## src/rtl/bp_checkpoint_queue_pkg.sv

```systemverilog
`default_nettype none
// ============================================================================
// Module   : bp_checkpoint_queue_pkg
// Brief    : Shared branch-prediction widths and the checkpoint entry type.
// Revision : 1.0 - initial release
// ============================================================================
package bp_checkpoint_queue_pkg;

    localparam int GSHARE_GHSR_WIDTH = 8;
    localparam int BP_CKPT_DEPTH     = 8;

    typedef struct packed {
        logic [31:0]                  pc;
        logic [GSHARE_GHSR_WIDTH-1:0] ghsr;
        logic                         pred;
    } bp_ckpt_t;

endpackage
`default_nettype wire

```

## src/rtl/bp_checkpoint_queue.sv

```systemverilog
`default_nettype none
// ============================================================================
// Module   : bp_checkpoint_queue
// Brief    : In-order checkpoint FIFO between fetch and EXE; drives the gshare
//            EXE-side update bus and flushes younger entries on mispredict.
// Revision : 1.0 - initial release
// ============================================================================
module bp_checkpoint_queue
    import bp_checkpoint_queue_pkg::*;
#(
    parameter int DEPTH = BP_CKPT_DEPTH
) (
    input  logic                         clk,
    input  logic                         reset,
    input  logic                         push0_valid,
    input  logic                         push1_valid,
    input  logic [31:0]                  push0_pc,
    input  logic [31:0]                  push1_pc,
    input  logic [GSHARE_GHSR_WIDTH-1:0] push0_ghsr,
    input  logic [GSHARE_GHSR_WIDTH-1:0] push1_ghsr,
    input  logic                         push0_pred,
    input  logic                         push1_pred,
    input  logic [GSHARE_GHSR_WIDTH-1:0] cur_ghsr,
    input  logic                         res_valid,
    input  logic                         res_tracked,
    input  logic                         res_taken,
    input  logic [31:0]                  res_pc,
    input  logic                         flush,
    output logic                         full,
    output logic                         empty,
    output logic                         mispredict,
    output logic                         EXE_is_BJ,
    output logic                         EXE_update_GHSR,
    output logic                         EXE_branch_taken,
    output logic [31:0]                  EXE_branch_addr,
    output logic [GSHARE_GHSR_WIDTH-1:0] EXE_GHSR_restore,
    output logic                         err_sticky
);

    localparam int PTR_W = $clog2(DEPTH);
    localparam int CNT_W = PTR_W + 1;
    localparam logic [CNT_W-1:0] C_FULL_LEVEL = CNT_W'(DEPTH - 1);

    bp_ckpt_t                     mem_q [DEPTH];
    bp_ckpt_t                     mem_d [DEPTH];
    logic [PTR_W-1:0]             wr_ptr_q, wr_ptr_d, rd_ptr_q, rd_ptr_d, wr_nxt;
    logic [CNT_W-1:0]             count_q, count_d, n_push, n_pop;
    logic                         err_q, err_d, mis_q, mis_d, bj_q, bj_d;
    logic                         upd_q, upd_d, taken_q, taken_d;
    logic [31:0]                  addr_q, addr_d;
    logic [GSHARE_GHSR_WIDTH-1:0] restore_q, restore_d;
    bp_ckpt_t                     head;
    logic                         pop, any_push, push_ok, flush_all;

    assign full  = (count_q >= C_FULL_LEVEL);
    assign empty = (count_q == '0);

    always_comb begin
        head      = mem_q[rd_ptr_q];
        pop       = res_valid && res_tracked && !empty;
        any_push  = push0_valid || push1_valid;
        bj_d      = res_valid;
        taken_d   = res_valid && res_taken;
        addr_d    = '0;
        restore_d = '0;
        mis_d     = 1'b0;
        // An untracked branch (or tracked with nothing queued) was implicitly predicted not-taken.
        if (pop) begin
            addr_d    = head.pc;
            restore_d = head.ghsr;
            mis_d     = (res_taken != head.pred);
        end else if (res_valid) begin
            addr_d    = res_pc;
            restore_d = cur_ghsr;
            mis_d     = res_taken;
        end
        upd_d = mis_d;

        err_d = err_q
              | (any_push && full)
              | (res_valid && res_tracked && empty)
              | (pop && (head.pc != res_pc));

        flush_all = mis_d || flush;
        push_ok   = any_push && !full && !flush_all;
        n_push    = push_ok ? (CNT_W'(push0_valid) + CNT_W'(push1_valid)) : '0;
        n_pop     = CNT_W'(pop);
        wr_nxt    = wr_ptr_q + 1'b1;

        mem_d = mem_q;
        if (push_ok) begin
            if (push0_valid) begin
                mem_d[wr_ptr_q] = '{pc: push0_pc, ghsr: push0_ghsr, pred: push0_pred};
            end
            if (push1_valid) begin
                mem_d[push0_valid ? wr_nxt : wr_ptr_q] =
                    '{pc: push1_pc, ghsr: push1_ghsr, pred: push1_pred};
            end
        end

        if (flush_all) begin
            wr_ptr_d = '0;
            rd_ptr_d = '0;
            count_d  = '0;
        end else begin
            wr_ptr_d = wr_ptr_q + n_push[PTR_W-1:0];
            rd_ptr_d = rd_ptr_q + n_pop[PTR_W-1:0];
            count_d  = count_q + n_push - n_pop;
        end
    end

    always_ff @(posedge clk or posedge reset) begin
        if (reset) begin
            for (int i = 0; i < DEPTH; i++) begin
                mem_q[i] <= '0;
            end
            wr_ptr_q  <= '0;
            rd_ptr_q  <= '0;
            count_q   <= '0;
            err_q     <= 1'b0;
            mis_q     <= 1'b0;
            bj_q      <= 1'b0;
            upd_q     <= 1'b0;
            taken_q   <= 1'b0;
            addr_q    <= '0;
            restore_q <= '0;
        end else begin
            mem_q     <= mem_d;
            wr_ptr_q  <= wr_ptr_d;
            rd_ptr_q  <= rd_ptr_d;
            count_q   <= count_d;
            err_q     <= err_d;
            mis_q     <= mis_d;
            bj_q      <= bj_d;
            upd_q     <= upd_d;
            taken_q   <= taken_d;
            addr_q    <= addr_d;
            restore_q <= restore_d;
        end
    end

    assign mispredict       = mis_q;
    assign EXE_is_BJ        = bj_q;
    assign EXE_update_GHSR  = upd_q;
    assign EXE_branch_taken = taken_q;
    assign EXE_branch_addr  = addr_q;
    assign EXE_GHSR_restore = restore_q;
    assign err_sticky       = err_q;

endmodule
`default_nettype wire

```

## config.mk

```make
export PLATFORM = ihp-sg13g2
export DESIGN_NAME = bp_checkpoint_queue
export DESIGN_NICKNAME = d
export VERILOG_FILES = /design/src/rtl/bp_checkpoint_queue_pkg.sv /design/src/rtl/bp_checkpoint_queue.sv
export SDC_FILE = /design/constraint.sdc
export NUM_CORES = 2
export LEC_CHECK = 0
export BUFFER_PORTS_ARGS = -buffer_cell sg13g2_buf_2
export CAP_MARGIN = 20
export CORE_ASPECT_RATIO = 1.1
export CORE_UTILIZATION = 55
export DETAILED_ROUTE_END_ITERATION = 8
export GPL_ROUTABILITY_DRIVEN = 1
export PLACE_DENSITY = 0.86
export SLEW_MARGIN = 20
export SYNTH_ARGS = -nofsm -noshare
export SYNTH_HDL_FRONTEND = slang
export SYNTH_SLANG_ARGS = --single-unit
```

## constraint.sdc

```tcl
create_clock -name clk -period 18.9 [get_ports clk]
set_input_delay 3.78 -clock clk [delete_from_list [all_inputs] [get_ports clk]]
set_output_delay 3.78 -clock clk [all_outputs]
set_load 0.005 [all_outputs]
```

==> metrics.md <==
| Metric | Value |
|---|---|
| Pwr dens | `53.2 nW/um^2` |
| DIE HEIGHT | `307 microns` |
| H-tree Lvls | `3` |
| Most frequent CP cell | `buf_1` |
| Overall die area | `86800 sq um` |
| Buf/Inv on CP | `11` |
| Synth top area cells | `dfrbpq_1 (51%), a22oi_1 (9.6%), o21ai_1 (8.6%), nand2_1 (7.9%), mux4_1 (6.0%)` |
| Die X | `282 microns` |
| Worst Setup Start Kind | `input port` |
| Area of the multi-input gates | `15600 sq um` |
| Final Hold Fails | `0` |
| Slowest stage delay, CP | `260 ps` |
| Part of the cycle the worst path needs | `34.7%` |
| Actual slew at the worst max-slew pin | `734 ps` |
| Ant. Diodes | `0` |
| # rows | `71` |
| Via density | `8.06` |
| Clk buf depth | `3` |
| Net Sw Frac | `18.9%` |
| Worst min path class | `reg2reg` |
| CP Cell Sequence | `buf_2 -> nand2_1 -> nor2_2 -> buf_1 -> nand3b_1 -> nand4_1 -> buf_1 -> buf_1 -> buf_1 -> buf_1 -> buf_1 -> buf_1 -> buf_1 -> buf_1 -> buf_1 -> o21ai_1` |
| Vias in the first global route | `17800` |
| TritonCTS Buffers | `57` |
| Syn Nets | `2234` |
| Nets | `2483` |
| Post-CTS Setup Bufs | `0` |
| Largest net degree at the start of global routing | `9` |
| Max Cap Viol | `0` |
| Flip-flop and latch area | `18700 sq um` |
| WP data required | `19100 ps` |
| First-pass GRT wire length | `138000 microns` |
| CP max stage cell | `buf_1` |
| Slew headroom | `70.7%` |
| Most used DFF post-synth | `dfrbpq_1` |
| Via count | `19000` |
| RSZ-0062 raised after global routing | `no` |
| PostCTS Resize Cnt | `0` |
| Setup violators final | `0` |
| CTS hold repair buffers | `0` |
| Fin crit period | `6560 ps` |
| Post-route DRC | `0` |
| Gpl congestion | `0.545` |
| Layout Skew | `13.1 ps` |
| Initial DRC count | `1953` |
| Final-report max-slew violation count | `0` |
| Family with the most delay on the worst path | `buffers and inverters` |
| Gr usage total | `13.6%` |
| Placed cells | `2294` |
| Comb pwr share | `11.4%` |
| Average wire per standard cell | `39.6 microns` |
| Post-DP HPWL | `69300 microns` |
| Most common cell in the netlist | `nand2_1` |
| Starting Density | `55.9%` |
| Sw Pwr | `0.409 mW` |
| Pre-Repair DR Iteration Count | `5` |
| Final WL | `93200 microns` |
| Leak | `1890 nW` |
| VDD IR max | `0.000919 V` |
| Post-route ant nets | `0` |
| Mean Syn Cell Area | `17.6 sq um` |
| CTS sink count | `382` |
| Worst setup margin | `12340 ps` |
| Yosys reg bits | `382` |
| Worst-Skew Late Latency | `340 ps` |
| Sequential area share after synthesis | `50.5%` |
| Place WS | `12200 ps` |
| Clock transition at path regs | `30 ps` |
| Initial antenna violation count | `0` |
| CTS tree | `built` |
| P&R area growth vs syn | `9.66%` |
| Final Non-Filler Cells | `2352` |
| Top Ports | `177` |
| Max-fanout violation count | `0` |
| Synthesis Warnings | `1` |
| Post-synth top area share | `50.5%` |
| Layout cell share with drive strength beyond 1 | `10.0%` |
| Fill cells | `3079` |
| Post-Synthesis Cells | `2104` |
| Clock group share of total power | `29.4%` |
| Endpoint class of the critical path | `flip-flop` |
| Well-Tap Cells | `0` |
| Clock Root Buffer | `buf_8` |
| Most instantiated cells after synthesis | `nand2_1 (404), dfrbpq_1 (382), o21ai_1 (351)` |
| Core Area | `66200 sq um` |
| Final setup TNS | `0 ps` |
| Status | `complete, no violations` |
| # port buffers | `176` |
| Mapped cell area | `37000 sq um` |
| CP arrival | `6750 ps` |
| Global route total overflow | `0` |
| Seq pwr share | `59.2%` |
| Worst-path fanout max | `8` |
| Fmax | `0.152 GHz` |
| Int Pwr | `1.75 mW` |
| Cell taking the most area after synthesis | `dfrbpq_1` |
| Crit Path Class | `in2reg` |
| Post-synthesis cell type count | `29` |
cell families (layout without fill, tap and decap cells):
family	Yosys count	count (layout)	share of synthesized area [%]
buffers and inverters	307	555	7.38
flip-flops	382	382	50.5
multiplexers	165	165	11.2
XOR/XNOR	40	40	1.57
AND/OR/NAND/NOR	515	515	10.7
AO/OA/AOI/OAI	695	695	18.6
power by group through the flow:
stage               logic, mW  clock network, mW  registers (mW)
floorplan               0.168                  0            1.30
global placement        0.227                  0            1.28
detailed placement      0.237                  0            1.28
CTS                     0.240              0.631            1.28
global route            0.265              0.658            1.28
finish                  0.246              0.636            1.28
stage by stage:
stage	area [sq um]	power, mW	hold WS (ps)	util (%)
2_1_floorplan	37000	1.46	262	-
3_3_place_gp	38200	1.51	271	57.7
3_5_place_dp	38200	1.52	276	57.7
4_1_cts	40600	2.15	283	61.3
5_1_grt	40600	2.21	292	61.3
6_report	40600	2.16	282	61.3
layout by cell type (no fill, tap or decap), types with 2 or more instances in the layout:
cell        n
buf_1     313
nor4_1      7
nand3_1    44
or2_1       2
nor2b_1    11
buf_8       9
a22oi_1   328
buf_2     176
dfrbpq_1  382
xnor2_1    14
nand2b_1    3
nor2_1     19
mux4_1     58
xor2_1     26
a21oi_1    15
buf_16     48
mux2_1    107
nand4_1     5
nor3_1     12
o21ai_1   351
nand2_1   404
or3_1       2
inv_1       8
and2_1      2
state kept, by name, indices dropped and copies added (netlist names):
signal            count
mem_q               328
EXE_branch_taken      1
err_sticky            1
EXE_is_BJ             1
EXE_branch_addr      32
wr_ptr_q              3
EXE_GHSR_restore      8
count_q               4
EXE_update_GHSR       1
rd_ptr_q              3
layer usage:
layer	routed length [microns]	up-vias	GRT usage, %
Metal1	-	8417	-
Metal2	43300	9038	34.9
Metal3	38800	1464	19.6
Metal4	10800	32	1.80
Metal5	267	-	0
layout make-up:
cell class	count	area share, %
Clock inverter	1	0.0179
Multi-Input combinational cell	1415	38.4
Clock buffer	57	5.88
Inverter	8	0.107
Timing Repair Buffer	489	9.52
Sequential cell	382	46.1
worst register-to-register path, stage delays in order (launching register included):
cell and delay [ps]:
dfrbpq_1 280, buf_1 240, buf_1 270, buf_1 220, buf_1 230, buf_1 230, buf_1 250, mux2_1 220
mux4_1 250, xor2_1 140, nor4_1 180, nand4_1 150, nor4_1 590, o21ai_1 120
path summary, 6_finish.rpt:
| kind | start | end | slack [ps] | cells after the start |
|---|---|---|---|---|
| max in group asynchronous | reset | EXE_branch_addr[0] | 13470 | 9 |
| min in group asynchronous | reset | mem_q[80] | 3690 | 2 |
| worst min-delay path | mem_q[118] | mem_q[118] | 280 | 2 |
| worst max register to register | rd_ptr_q[2] | err_sticky | 15380 | 13 |
| worst max-delay path | res_valid | mem_q[116] | 12340 | 16 |
| worst min register to register | mem_q[118] | mem_q[118] | 280 | 2 |
Power figures use the tool's default switching activity.
